--- src/rtl/vram_arbiter.sv ---
// VRAM arbiter: shares one synchronous BRAM port between video fetch and the Z80 bus.
// Define VRAM_ARB_STATS_EN to add the stat_cpu_stall counter output.
module vram_arbiter #(
  parameter int ADDR_W       = 13,
  parameter int DATA_W       = 8,
  parameter int STARVE_LIMIT = 4
) (
  input  logic              clk,
  input  logic              reset,
  input  logic              vid_req,
  input  logic [ADDR_W-1:0] vid_addr,
  output logic              vid_ack,
  output logic              vid_valid,
  output logic [DATA_W-1:0] vid_data,
  input  logic              cpu_req,
  input  logic              cpu_we,
  input  logic [ADDR_W-1:0] cpu_addr,
  input  logic [DATA_W-1:0] cpu_wdata,
  output logic [DATA_W-1:0] cpu_rdata,
  output logic              cpu_done,
  output logic              cpu_wait,
  output logic              ram_ce,
  output logic              ram_we,
  output logic [ADDR_W-1:0] ram_addr,
  output logic [DATA_W-1:0] ram_wdata,
  input  logic [DATA_W-1:0] ram_rdata
`ifdef VRAM_ARB_STATS_EN
  ,
  output logic [15:0]       stat_cpu_stall
`endif
);

  typedef enum logic [1:0] {IDLE, ACC, DATA} state_t;

  localparam logic [3:0] STARVE_THRESH = 4'(STARVE_LIMIT);

  state_t     state;
  logic       owner_cpu;
  logic       owner_we;
  logic [3:0] starve_cnt;

  logic slot_open;
  logic cpu_wins;
  logic grant_cpu;
  logic grant_vid;
  logic grant_any;

  // Grants are only taken at edges leaving IDLE or DATA; ACC is always followed by DATA.
  always_comb begin
    slot_open = (state != ACC);
    cpu_wins  = cpu_req && ((starve_cnt >= STARVE_THRESH) || !vid_req);
    grant_cpu = slot_open && cpu_wins;
    grant_vid = slot_open && vid_req && !cpu_wins;
    grant_any = grant_cpu || grant_vid;
  end

  assign cpu_wait = cpu_req & ~cpu_done;

  always_ff @(posedge clk) begin
    if (reset) begin
      state      <= IDLE;
      owner_cpu  <= 1'b0;
      owner_we   <= 1'b0;
      starve_cnt <= '0;
      vid_ack    <= 1'b0;
      vid_valid  <= 1'b0;
      vid_data   <= '0;
      cpu_done   <= 1'b0;
      cpu_rdata  <= '0;
      ram_ce     <= 1'b0;
      ram_we     <= 1'b0;
      ram_addr   <= '0;
      ram_wdata  <= '0;
    end else begin
      vid_ack <= grant_vid;
      ram_ce  <= grant_any;
      ram_we  <= grant_cpu && cpu_we;
      if (grant_any) begin
        owner_cpu <= grant_cpu;
        owner_we  <= grant_cpu && cpu_we;
        ram_addr  <= grant_cpu ? cpu_addr : vid_addr;
        ram_wdata <= grant_cpu ? cpu_wdata : '0;
      end

      // Response of the access in flight; uses the owner latched at its grant.
      vid_valid <= (state == DATA) && !owner_cpu;
      cpu_done  <= (state == DATA) && owner_cpu;
      if (state == DATA) begin
        if (owner_cpu) begin
          cpu_rdata <= owner_we ? '0 : ram_rdata;
        end else begin
          vid_data <= ram_rdata;
        end
      end

      case (state)
        IDLE:    if (grant_any) state <= ACC;
        ACC:     state <= DATA;
        DATA:    state <= grant_any ? ACC : IDLE;
        default: state <= IDLE;
      endcase

      if (!cpu_req || grant_cpu) begin
        starve_cnt <= '0;
      end else if (starve_cnt != 4'hF) begin
        starve_cnt <= starve_cnt + 4'd1;
      end
    end
  end

`ifdef VRAM_ARB_STATS_EN
  always_ff @(posedge clk) begin
    if (reset) begin
      stat_cpu_stall <= '0;
    end else if (cpu_wait && (stat_cpu_stall != 16'hFFFF)) begin
      stat_cpu_stall <= stat_cpu_stall + 16'd1;
    end
  end
`endif

endmodule

--- config.mk ---
export PLATFORM = asap7
export DESIGN_NAME = vram_arbiter
export DESIGN_NICKNAME = d
export VERILOG_FILES = /design/src/rtl/vram_arbiter.sv
export SDC_FILE = /design/constraint.sdc
export NUM_CORES = 1
export LEC_CHECK = 0
export BUFFER_PORTS_ARGS = -buffer_cell BUFx2_ASAP7_75t_R
export CAP_MARGIN = 20
export CORE_UTILIZATION = 36
export CORNER = TC
export DETAILED_ROUTE_END_ITERATION = 16
export PLACE_DENSITY = 0.67
export SKIP_CTS_REPAIR_TIMING = 1
export SYNTH_ARGS = -nofsm -noshare
export SYNTH_HDL_FRONTEND = slang
export SYNTH_SLANG_ARGS = --single-unit
--- constraint.sdc ---
# times in ps, capacitances in fF
create_clock -name clk -period 211 [get_ports clk]
set_input_delay 0 -clock clk [delete_from_list [all_inputs] [get_ports clk]]
set_output_delay 0 -clock clk [all_outputs]
set_load 5 [all_outputs]
# --- After elaboration in Yosys (flattened, before gate mapping) ---
# Index checks and enable logic that the tools add are counted.
classes:
  add_sub_neg: 1
  n_mul: 0
  div_mod_pow: 0
  n_lt_le_gt_ge: 1
  eq_ne: 5
  shifts: 0
  n_mux: 6
  bitwise: 3
  n_reduce_logical: 18
ops:
  columns: ["cell", "count"]
  rows:
  - ["8-bit two-way mux", 2]
  - ["13-bit two-way mux", 1]
  - ["1-bit logical AND", 7]
  - ["2-bit case mux with 3 select lines", 1]
  - ["4-bit by 1-bit adder with 4-bit output, second input constant", 1]
  - ["4-bit by 3-bit >= comparator with 1-bit output, second input constant", 1]
  - ["1-bit logical NOT", 4]
  - ["4-bit inequality test, second input constant", 1]
  - ["2-bit AND reduction", 2]
  - ["1-bit logical OR", 3]
  - ["2-bit by 1-bit equality test with 1-bit output, second input constant", 1]
  - ["2-bit equality test, second input constant", 1]
  - ["2-bit logical NOT", 1]
  - ["2-bit two-way mux", 1]
  - ["2-bit by 1-bit inequality test with 1-bit output, second input constant", 1]
  - ["2-bit inequality test, second input constant", 1]
  - ["1-bit inverter", 2]
  - ["2-bit OR reduction", 1]
  - ["1-bit bitwise AND", 1]
  - ["1-bit two-way mux", 1]
totals:
  ff_bits: 50
  latchBits: 0
  mem_bits_rw: 0
  rom_bits: 0
  inputBits: 47
  wordCells: 47
  mem_count: 0

# --- Logic depth before layout (Yosys ltp) ---
# Gate-level depths: netlist (run 1).
depth:
  ltp_word: 8
  depth_mapped: 6
  mapped_depth_nobuf: 4

# --- Worst setup path before layout (run 1) ---
# No wires, ideal clock.
synth_path:
  path_type: "register to register"
  from: "register starve_cnt[2]"
  to: "register owner_we"
  arrival_time_ps: 209.6
  required_ps: 190.5
  path_slack_ps: -19.2
  path_stages_with_launch: 7
  period_less_slack_ps: 230.2
  cell_sequence: "DFFHQNx1 > NAND3x1 > OA211x2 > BUFx6f > BUFx12f > OR3x1 > AOI21x1"
synth_via:
  elab_chain_len: 6
synth_rtl:
  columns: ["element", "line_no", "text"]
  rows:
  - ["start: declaration", "40", "logic [3:0] starve_cnt;"]
  - ["start signal: assignment", "106", "starve_cnt <= starve_cnt + 4'd1;"]
  - ["4-bit by 3-bit >= comparator with 1-bit output (*)", "51", "cpu_wins = cpu_req && ((starve_cnt >= STARVE_THRESH) || !vid_req);"]
  - ["1-bit logical OR (*)", "51", null]
  - ["1-bit logical AND (*)", "51", null]
  - ["1-bit logical NOT", "53", "grant_vid = slot_open && vid_req && !cpu_wins;"]
  - ["1-bit logical AND", "53", null]
  - ["1-bit logical OR", "54", "grant_any = grant_cpu || grant_vid;"]
  - ["end signal: assignment", "80", "owner_we <= grant_cpu && cpu_we;"]
  - ["end: declaration", "39", "logic owner_we;"]
# Every way passes the cells marked *; elsewhere a longest branch is shown, timed or not.
# A chain may end at the register's enable or synchronous reset.

# --- Worst setup path after layout (run 1) ---
layout_path:
  from: "register starve_cnt[3]"
  to: "register ram_addr[7]"
layout_via:
  elab_chain_len: 6
layout_rtl:
  columns: ["element", "line_no", "text"]
  rows:
  - ["4-bit by 3-bit >= comparator with 1-bit output (*)", "51", null]
  - ["1-bit logical OR (*)", "51", null]
  - ["1-bit logical AND (*)", "51", null]
  - ["1-bit logical NOT", "53", null]
  - ["1-bit logical AND", "53", null]
  - ["1-bit logical OR", "54", null]
  - ["end signal: assignment", "81", "ram_addr <= grant_cpu ? cpu_addr : vid_addr;"]
  - ["end: declaration", "24", "output logic [ADDR_W-1:0] ram_addr,"]
# Marks and branches as above.

==> run metrics, run 1 <==
Worst path slowest cell DFFHQNx1; largest net degree at the start of global routing 43; period utilisation layout 102.3%; Filler cells 428; CTS tree built; Syn-to-layout area delta 57.49%; via count 2924; drt wl/cell 1.474 microns; share of post-route cells with drive strength above 1 66.23%; leak pwr 0.04754 uW; Total Routing Usage GR 6.451%; Final WS setup -4.875 ps; cell family with most CP delay compound AO/OA/AOI/OAI gates; Least-Margin Pin Slew 55.86 ps; Gate Count Post-Synth 247; port buffer count 89; Die Footprint 128.6 sq um; XOR/XNOR Fraction of Synth Area 0%; Starting Density 36.85%; final net count 499; Synth cell types 24; DR WL M3 364 microns; Root Buffer BUFx2; Vias/cell 5.612; largest family of logic cells by synthesized area compound AO/OA/AOI/OAI gates; share of the yosys chip area belonging to registers 46.40%; # rows 34; first-pass GRT wire length 1064 microns; Initial DRT Pass Iterations 2; Setup Slack @ Placement -4.837 ps; CP arrival 262 ps; Critical Path, Cell by Cell AND2x2 -> AO221x2 -> BUFx6f -> OA21x2 -> OA31x2; Remaining DRCs 0; CTS clock-pin slew for the worst setup and hold paths 43 ps; final hold violation count 2; PwrDens 13400 nW/um^2; Syn Area/Cell 0.1272 sq um; Startpoint Class flop; Synth Net Count 294; clk buf depth 2; RSZ-0062 raised after global routing yes; # Max-Cap Violations 0; Worst-Skew Late Latency 58 ps; post-route cell area 49.48 sq um; Max-slew headroom 82.54%; maximum clock frequency 4.632 GHz; Compound-Gate Fraction of Synth Area 25.71%; adder-cell share of the synthesized area 0%; CTS H-tree lvls 2; Required @ worst endpoint 257 ps; failing checks hold timing, setup timing; vias in the first global route 2424; initial drt markers 58; Die Span Y 11.34 microns; critical path class flop to flop; Mapped Area 31.42 sq um; worst path bufs/invs 1; Setup Viol. Count Final 23; antenna-violating nets left 0; status complete, but fails checks; worst clock skew 5.692 ps; M4 wire len 65 microns; yosys warns 1; CP Max Fanout 8; minimum clock period 215.9 ps; grt total ovfl 0; hold crit path type input pin to flop; WHS -11.52 ps; simple-gate share of the synthesized area 16.47%; Pins Over Slew Limit 0; TritonCTS Buffers 5; dpl cell area 40.24 sq um; Die W 11.34 microns; Setup crit end kind flop; area of the core 85.26 sq um; n_diodes 0; Clock Sinks 50; routability cong. 0.5233; M2 Routed Length 279 microns; Peak VDD IR 4.233 mV; routed wire length 768 microns; Seq cells post-synth 50; Max stage delay on crit path 70 ps; post-DP HPWL 513.1 microns; io pins 90
per-stage QoR:
step,TNS [ps],total power [uW],utilization [%],instances
2_1_floorplan,-252.9,412.5,-,247
3_3_place_gp,-2.306,450.7,47.20,405
3_5_place_dp,-12.93,451.5,47.20,405
4_1_cts,-76.25,631.6,48.51,413
5_1_grt,-192.4,679.9,58.04,521
6_report,-65.89,662.9,58.04,521
cell usage in the layout, fill, tap and decap left out, types with 3 or more instances in the layout:
cell,synthesis,routed
INVx1,49,47
OA211x2,10,10
NAND2x1,9,8
BUFx2,9,195
BUFx6f,2,6
AO21x1,13,13
AO32x1,8,8
AND2x2,27,25
OR3x1,6,6
AND3x1,11,11
INVx2,1,3
DFFHQNx1,50,50
BUFx3,2,16
OA21x2,37,37
tightest hold or removal path, cell delays in order:
cell and delay [ps]:
BUFx2 15, BUFx2 17, BUFx2 19, AND3x1 15
synth_stat cells:
library cell | instances | area share (%)
NAND2x1 | 9 | 2.5
AO32x1 | 8 | 3.0
AND4x1 | 1 | 0.32
AND2x2 | 27 | 7.5
BUFx12f | 1 | 0.84
BUFx3 | 2 | 0.56
OA21x2 | 37 | 12
DFFHQNx1 | 50 | 46
INVx2 | 1 | 0.19
AND3x1 | 11 | 3.1
OAI21x1 | 1 | 0.37
OR3x1 | 6 | 1.7
OA31x2 | 1 | 0.70
NAND3x1 | 1 | 0.51
BUFx2 | 9 | 2.1
AOI211x1 | 2 | 1.1
BUFx6f | 2 | 0.93
AO21x1 | 13 | 3.6
OR4x1 | 1 | 0.32
NOR2x1 | 2 | 0.56
OA211x2 | 10 | 3.7
INVx1 | 49 | 6.8
AOI21x1 | 2 | 0.74
AO221x1 | 1 | 0.46
metal layers:
layer / track usage, % / vias to the layer above / part of all wire, %
M4: 2.249 / 64 / 8.5
M6: 0 / 0 / 0
M7: 0 / - / 0
M2: 13.79 / 1469 / 36
M3: 12.06 / 177 / 47
M5: 3.698 / 0 / 7.7
M1: - / 1214 / -
final timing paths:
kind | from | end | cells after the start | slack, ps
worst max-delay path | starve_cnt[3]$_SDFFE_PP0P_ | ram_addr[7]$_SDFFE_PP0P_ | 5 | -5
worst min-delay path | cpu_we | ram_we$_SDFF_PP0_ | 4 | -12
worst min register to register | state[0]$_SDFFE_PP0P_ | state[1]$_SDFFE_PP0P_ | 2 | 64
worst max register to register | starve_cnt[3]$_SDFFE_PP0P_ | ram_addr[7]$_SDFFE_PP0P_ | 5 | -5
report_power, final:
part	internal [uW]	switching, uW
clock network	99.5	90.0
logic	90.9	78.1
registers	298	6.69
total	488	175
state kept, by name, indices dropped and copies added, names as in the netlist, 2 cells and up:
register / count
ram_wdata: 8
starve_cnt: 4
vid_data: 8
ram_addr: 13
state: 2
cpu_rdata: 8
kinds of logic after synthesis:
kind of cell,Yosys count
AND/OR/NAND/NOR,58
flip-flops,50
buffers and inverters,64
AO/OA/AOI/OAI,75
cell type report:
class                           count  area [sq um]  area share [%]
Clock buffer                        8         1.123           2.269
Inverter                           50         2.231           4.508
Tap cell                           68         1.983           4.007
Timing Repair Buffer              212         16.13           32.59
Multi-Input combinational cell    133         13.44           27.17
Sequential cell                    50         14.58           29.46
No activity file was read; power rests on OpenSTA's default activity.
==> run 2, diff against run 1 <==
- PLACE_DENSITY: 0.67 -> 0.65
==> run 2 against run 1 <==
Net effect: largest cell class unchanged; register-to-register slack worse by 7 ps; final cell count increased by 0.19%; global-route usage about the same; clock skew down 0.10 ps; routed wire length rose by 4.3%; the run still ends with hold timing, setup timing unresolved; flip-flop and latch count did not move; via count decreased by 1.3%; power shrank 2.2%; critical path type unchanged; maximum frequency down 3.3%.
==> run metrics, run 2 (synthesized netlist as in run 1, its figures left out) <==
post-route cell area 49.83 sq um (was 49.48 sq um); dpl cell area 40.15 sq um (was 40.24 sq um); Starting Density 36.85% (unchanged); first-pass GRT wire length 1035 microns (was 1064 microns); CP arrival 267 ps (was 262 ps); critical path depth 5 (unchanged); most common cell after layout, fill and taps aside BUFx2 (unchanged); critical path class flop to flop (unchanged); Pins Over Slew Limit 0 (unchanged); drt wl/cell 1.534 microns (was 1.474 microns); io pins 90 (unchanged); Die Span Y 11.34 microns (unchanged); period utilisation layout 105.8% (was 102.3%); vias in the first global route 2346 (was 2424); Largest register FFs 13 (unchanged); grt total ovfl 0 (unchanged); Clock Sinks 50 (unchanged); most frequent cells in the layout BUFx2 (198), DFFHQNx1 (50), INVx1 (47), OA21x2 (37), AND2x2 (26) (was BUFx2 (195), DFFHQNx1 (50), INVx1 (47), OA21x2 (37), AND2x2 (25)); Die Footprint 128.6 sq um (unchanged); area of the core 85.26 sq um (unchanged); RSZ-0062 raised after global routing yes (unchanged); initial drt markers 30 (was 58); clk buf depth 2 (unchanged); share of post-route cells with drive strength above 1 67.18% (was 66.23%); minimum clock period 223.2 ps (was 215.9 ps); Remaining DRCs 0 (unchanged); DR WL M3 372 microns (was 364 microns); Critical Path, Cell by Cell BUFx3 -> OA211x2 -> BUFx6f -> OR3x1 -> AOI21x1 (was AND2x2 -> AO221x2 -> BUFx6f -> OA21x2 -> OA31x2); maximum clock frequency 4.479 GHz (was 4.632 GHz); Syn-to-layout area delta 58.61% (was 57.49%); Max stage delay on crit path 73 ps (was 70 ps); status complete, but fails checks (unchanged); M4 wire len 60 microns (was 65 microns); failing checks hold timing, setup timing (unchanged); TritonCTS Buffers 5 (unchanged); antenna-violating nets left 0 (unchanged); Required @ worst endpoint 255 ps (was 257 ps); Peak VDD IR 4.765 mV (was 4.233 mV); Initial DRT Pass Iterations 3 (was 2); cell family with most CP delay flip-flops (was compound AO/OA/AOI/OAI gates); hold crit path type input pin to flop (unchanged); Least-Margin Pin Slew 57.44 ps (was 55.86 ps); Final WS setup -12.25 ps (was -4.875 ps); CP Max Fanout 6 (was 8); CTS H-tree lvls 2 (unchanged); Root Buffer BUFx2 (unchanged); routability cong. 0.5292 (was 0.5233); Worst path slowest cell DFFHQNx1 (unchanged); Max-slew headroom 82.05% (was 82.54%); final hold violation count 2 (unchanged); post-DP HPWL 506.1 microns (was 513.1 microns); largest register by flop count ram_addr (unchanged); WHS Path Cells 4 (unchanged); Setup Viol. Count Final 31 (was 23); WHS -14.71 ps (was -11.52 ps); Total Routing Usage GR 6.434% (was 6.451%); PwrDens 13010 nW/um^2 (was 13400 nW/um^2); # rows 34 (unchanged); Die W 11.34 microns (unchanged); worst clock skew 5.589 ps (was 5.692 ps); via count 2885 (was 2924); # Max-Cap Violations 0 (unchanged); FF-to-FF path depth 5 (unchanged); CTS tree built (unchanged); highest metal used M5 (unchanged); M2 Routed Length 298 microns (was 279 microns); leak pwr 0.04803 uW (was 0.04754 uW); Startpoint Class flop (unchanged); Setup crit end kind flop (unchanged); Worst-Skew Late Latency 57 ps (was 58 ps); worst path bufs/invs 2 (was 1); largest net degree at the start of global routing 43 (unchanged); routed wire length 801 microns (was 768 microns); final net count 500 (was 499); Vias/cell 5.527 (was 5.612); n_diodes 0 (unchanged); port buffer count 89 (unchanged); CTS clock-pin slew for the worst setup and hold paths 50 ps (was 43 ps); Filler cells 414 (was 428)
run 2: path summary, 6_finish.rpt:
path / startpoint / endpoint / slack (ps)
worst max register to register: state[0]$_SDFFE_PP0P_ / owner_we$_SDFFE_PP0P_ / -12
worst min register to register: cpu_rdata[1]$_SDFFE_PP0P_ / cpu_rdata[1]$_SDFFE_PP0P_ / 66
worst max-delay path: state[0]$_SDFFE_PP0P_ / owner_we$_SDFFE_PP0P_ / -12
worst min-delay path: cpu_we / ram_we$_SDFF_PP0_ / -15
run 2: routing by layer:
layer / track usage, % / vias to the layer above
M5: 3.897 / 0
M1: - / 1216
M3: 11.81 / 158
M4: 2.281 / 68
M7: 0 / -
M2: 13.82 / 1443
M6: 0 / 0
run 2: cell type report:
cell class,instances,area [sq um],share of cell area (%)
clock buffer,7,0.8748,1.755
clock inverter,1,0.07290,0.1463
inverter,50,2.231,4.476
multi-input combinational,133,13.62,27.33
sequential,50,14.58,29.26
tap,68,1.983,3.979
timing repair buffer,213,16.48,33.06
run 2: stage by stage:
step	total power (uW)	setup TNS, ps	std cells	setup WS, ps	utilization (%)
after floorplan	412.5	-252.9	247	-15.25	-
after global placement	449.8	-46.65	404	-5.543	47.09
after detailed placement	450.6	-89.47	404	-8.260	47.09
after CTS	610.8	-211.2	412	-12.24	48.20
after global routing	665.0	-377.9	522	-18.55	58.45
final	648.6	-180.2	522	-12.25	58.45
run 2: report_power, final:
part	total, uW	switching [uW]	internal [uW]
Clock	170	92.2	77.8
Combinational	174	79.4	94.2
Sequential	305	7.23	298
run 2: worst min-delay path: cells and delay by family:
kind,cells,cell delay (ps)
simple gates,1,15
buf+inv,3,51
==> run 3, diff against run 2 <==
- ABC_AREA: not set -> 1
- PLACE_DENSITY: 0.65 -> 0.64
==> run 3 against run 2 <==
Net effect: the flow finishes with violations (hold timing); first-iteration DRC count down 27%; critical path depth up 1; sequential share of layout area down 1.7 points; final area up 6.0%; routed wire length down 1.4%; clock power down 27%; synthesized cell count up 17%; register-to-register slack better by 17 ps; final cell count up 7.7%; critical path type unchanged; largest cell class is now multi-input gates; largest power group unchanged.
==> run metrics, run 3 <==
status complete, but fails checks (unchanged); failing checks hold timing (was hold timing, setup timing); Setup Viol. Count Final 0 (was 31); n_diodes 0 (unchanged); DR WL M3 384 microns (was 372 microns); Startpoint Class flop (unchanged); routed wire length 790 microns (was 801 microns); share of the yosys chip area belonging to registers 40.93% (was 46.40%); via count 3003 (was 2885); Largest register FFs 13 (unchanged); Remaining DRCs 0 (unchanged); Clock Sinks 50 (unchanged); clk buf depth 2 (unchanged); Syn-to-layout area delta 48.30% (was 58.61%); area of the core 96.05 sq um (was 85.26 sq um); Pins Over Slew Limit 0 (unchanged); post-DP HPWL 559.7 microns (was 506.1 microns); io pins 90 (unchanged); Root Buffer BUFx2 (unchanged); CTS clock-pin slew for the worst setup and hold paths 46 ps (was 50 ps); Post-synth top cells INVx1 (61), NAND2x1 (61), DFFHQNx1 (50), AOI21x1 (36), OAI21x1 (36) (was DFFHQNx1 (50), INVx1 (49), OA21x2 (37), AND2x2 (27), AO21x1 (13)); largest register by flop count ram_addr (unchanged); Peak VDD IR 3.128 mV (was 4.765 mV); hold crit path type input pin to flop (unchanged); largest net degree at the start of global routing 19 (was 43); r2r setup slk 5 ps (was -12 ps); Synth area leader DFFHQNx1 (unchanged); Post-synth ARST share 0% (unchanged); critical path class flop to flop (unchanged); Syn Area/Cell 0.1228 sq um (was 0.1272 sq um); Starting Density 37.08% (was 36.85%); drt wl/cell 1.406 microns (was 1.534 microns); port buffer count 89 (unchanged); most common cell after layout, fill and taps aside BUFx2 (unchanged); Die Span Y 11.95 microns (was 11.34 microns); Synth Net Count 337 (was 294); most frequent cells in the layout BUFx2 (195), NAND2x1 (61), INVx1 (60), DFFHQNx1 (50) (was BUFx2 (198), DFFHQNx1 (50), INVx1 (47), OA21x2 (37), AND2x2 (26)); Worst-Skew Late Latency 57 ps (about the same); grt total ovfl 0 (unchanged); dpl cell area 44.70 sq um (was 40.15 sq um); vias in the first global route 2620 (was 2346); Seq cells post-synth 50 (unchanged); # Max-Cap Violations 0 (unchanged); post-route cell area 52.82 sq um (was 49.83 sq um); Gate Count Post-Synth 290 (was 247); # rows 36 (was 34); final net count 537 (was 500); M4 wire len 79 microns (was 60 microns); first-pass GRT wire length 1130 microns (was 1035 microns); PwrDens 11870 nW/um^2 (was 13010 nW/um^2); Synth cell types 22 (was 24); fin util 54.99% (was 58.45%); Total Routing Usage GR 6.183% (was 6.434%); Required @ worst endpoint 253 ps (was 255 ps); top cell type's share of synthesized area 40.93% (was 46.40%); worst clock skew 6.033 ps (was 5.589 ps); routability cong. 0.5217 (was 0.5292); Vias/cell 5.343 (was 5.527); M2 Routed Length 284 microns (was 298 microns); final hold violation count 21 (was 2); yosys warns 1 (unchanged); Synth Flop Type DFFHQNx1 (unchanged); TritonCTS Buffers 5 (unchanged); CP arrival 248 ps (was 267 ps); Die Footprint 142.7 sq um (was 128.6 sq um); leak pwr 0.04531 uW (was 0.04803 uW); period utilisation layout 97.78% (was 105.8%); RSZ-0062 raised after global routing yes (unchanged); initial drt markers 22 (was 30); Synth area leaders DFFHQNx1 (41%), NAND2x1 (15%), AOI21x1 (12%) (was DFFHQNx1 (46%), OA21x2 (12%), AND2x2 (7.5%)); Die W 11.95 microns (was 11.34 microns); maximum clock frequency 4.847 GHz (was 4.479 GHz); CTS H-tree lvls 2 (unchanged); antenna-violating nets left 0 (unchanged); Mapped Area 35.62 sq um (was 31.42 sq um); CP Max Fanout 9 (was 6); Max-slew headroom 67.09% (was 82.05%); CTS tree built (unchanged); Filler cells 529 (was 414); Least-Margin Pin Slew 105.3 ps (was 57.44 ps); highest metal used M5 (unchanged); minimum clock period 206.3 ps (was 223.2 ps); share of post-route cells with drive strength above 1 46.94% (was 67.18%); WHS -9.226 ps (was -14.71 ps); Setup crit end kind flop (unchanged); Initial DRT Pass Iterations 4 (was 3)
-- run 3: cell count changes after synthesis, sizes merged, moves of 3 or more --
cell	delta
OR3	-3
OA211	-10
AND2	-24
AOI21	+34
NOR2	+3
OAI21	+35
NAND2	+52
AO32	-8
INV	+15
AO21	-13
OA21	-36
AND3	-7
OAI22	+8
-- run 3: worst max-delay path, stage by stage, from the launching register on --
cell	delay, ps
DFFHQNx1	78
NOR2x2	27
AOI21x1	20
BUFx6f	27
INVx8	13
NAND2x1	11
AOI21x1	11
-- run 3: cells by family after synthesis --
logic type      Yosys count  synth area share (%)
compound gates           81                 27.14
buf+inv                  79                 11.46
simple gates             78                 19.57
flops                    50                 40.93
xor+xnor                  2                0.9005
-- run 3: metal layers --
layer  up-vias  global-route usage, %
M7           -                      0
M6           0                      0
M5           0                  2.621
M4          46                  3.595
M3         134                  12.08
M2        1536                  12.16
M1        1287                      -
-- run 3: layout make-up --
cell class,count,area (sq um),area share [%]
clock inverters,1,0.07290,0.1380
inverters,65,3.018,5.714
flip-flops and latches,50,14.58,27.60
multi-input cells,161,16.97,32.13
repair buffers,207,15.60,29.53
well taps,72,2.100,3.975
clock buffers,6,0.4811,0.9108
-- run 3: worst paths after layout --
check / start / to / cells after the start
worst min-delay path: cpu_addr[11] / ram_addr[11]$_SDFFE_PP0P_ / 5
worst max register to register: state[0]$_SDFFE_PP0P_ / ram_wdata[1]$_SDFFE_PP0P_ / 6
worst max-delay path: state[0]$_SDFFE_PP0P_ / ram_wdata[1]$_SDFFE_PP0P_ / 6
worst min register to register: vid_data[6]$_SDFFE_PP0P_ / vid_data[6]$_SDFFE_PP0P_ / 1
-- run 3: through the flow --
step                      TNS, ps  hold slack [ps]  total power (uW)  worst slack (ps)  cells
after detailed placement        0            27.68             483.5             4.073    454
after global placement          0            27.37             482.8             7.895    454
after global routing       -28.10           -10.49             645.4            -2.730    562
after CTS                  -27.37           -44.02             597.5            -3.038    461
after floorplan            -382.7            6.695             436.6            -27.05    290
final                           0           -9.226             627.2             4.674    562
-- run 3: report_power, final --
| group | leakage, uW | total (uW) | switching (uW) | internal (uW) |
|---|---|---|---|---|
| Clock | 0.000554 | 124 | 89.0 | 35.0 |
| Sequential | 0.0111 | 308 | 7.98 | 300 |
| Combinational | 0.0336 | 195 | 113 | 81.9 |
| Total | 0.0453 | 627 | 210 | 417 |
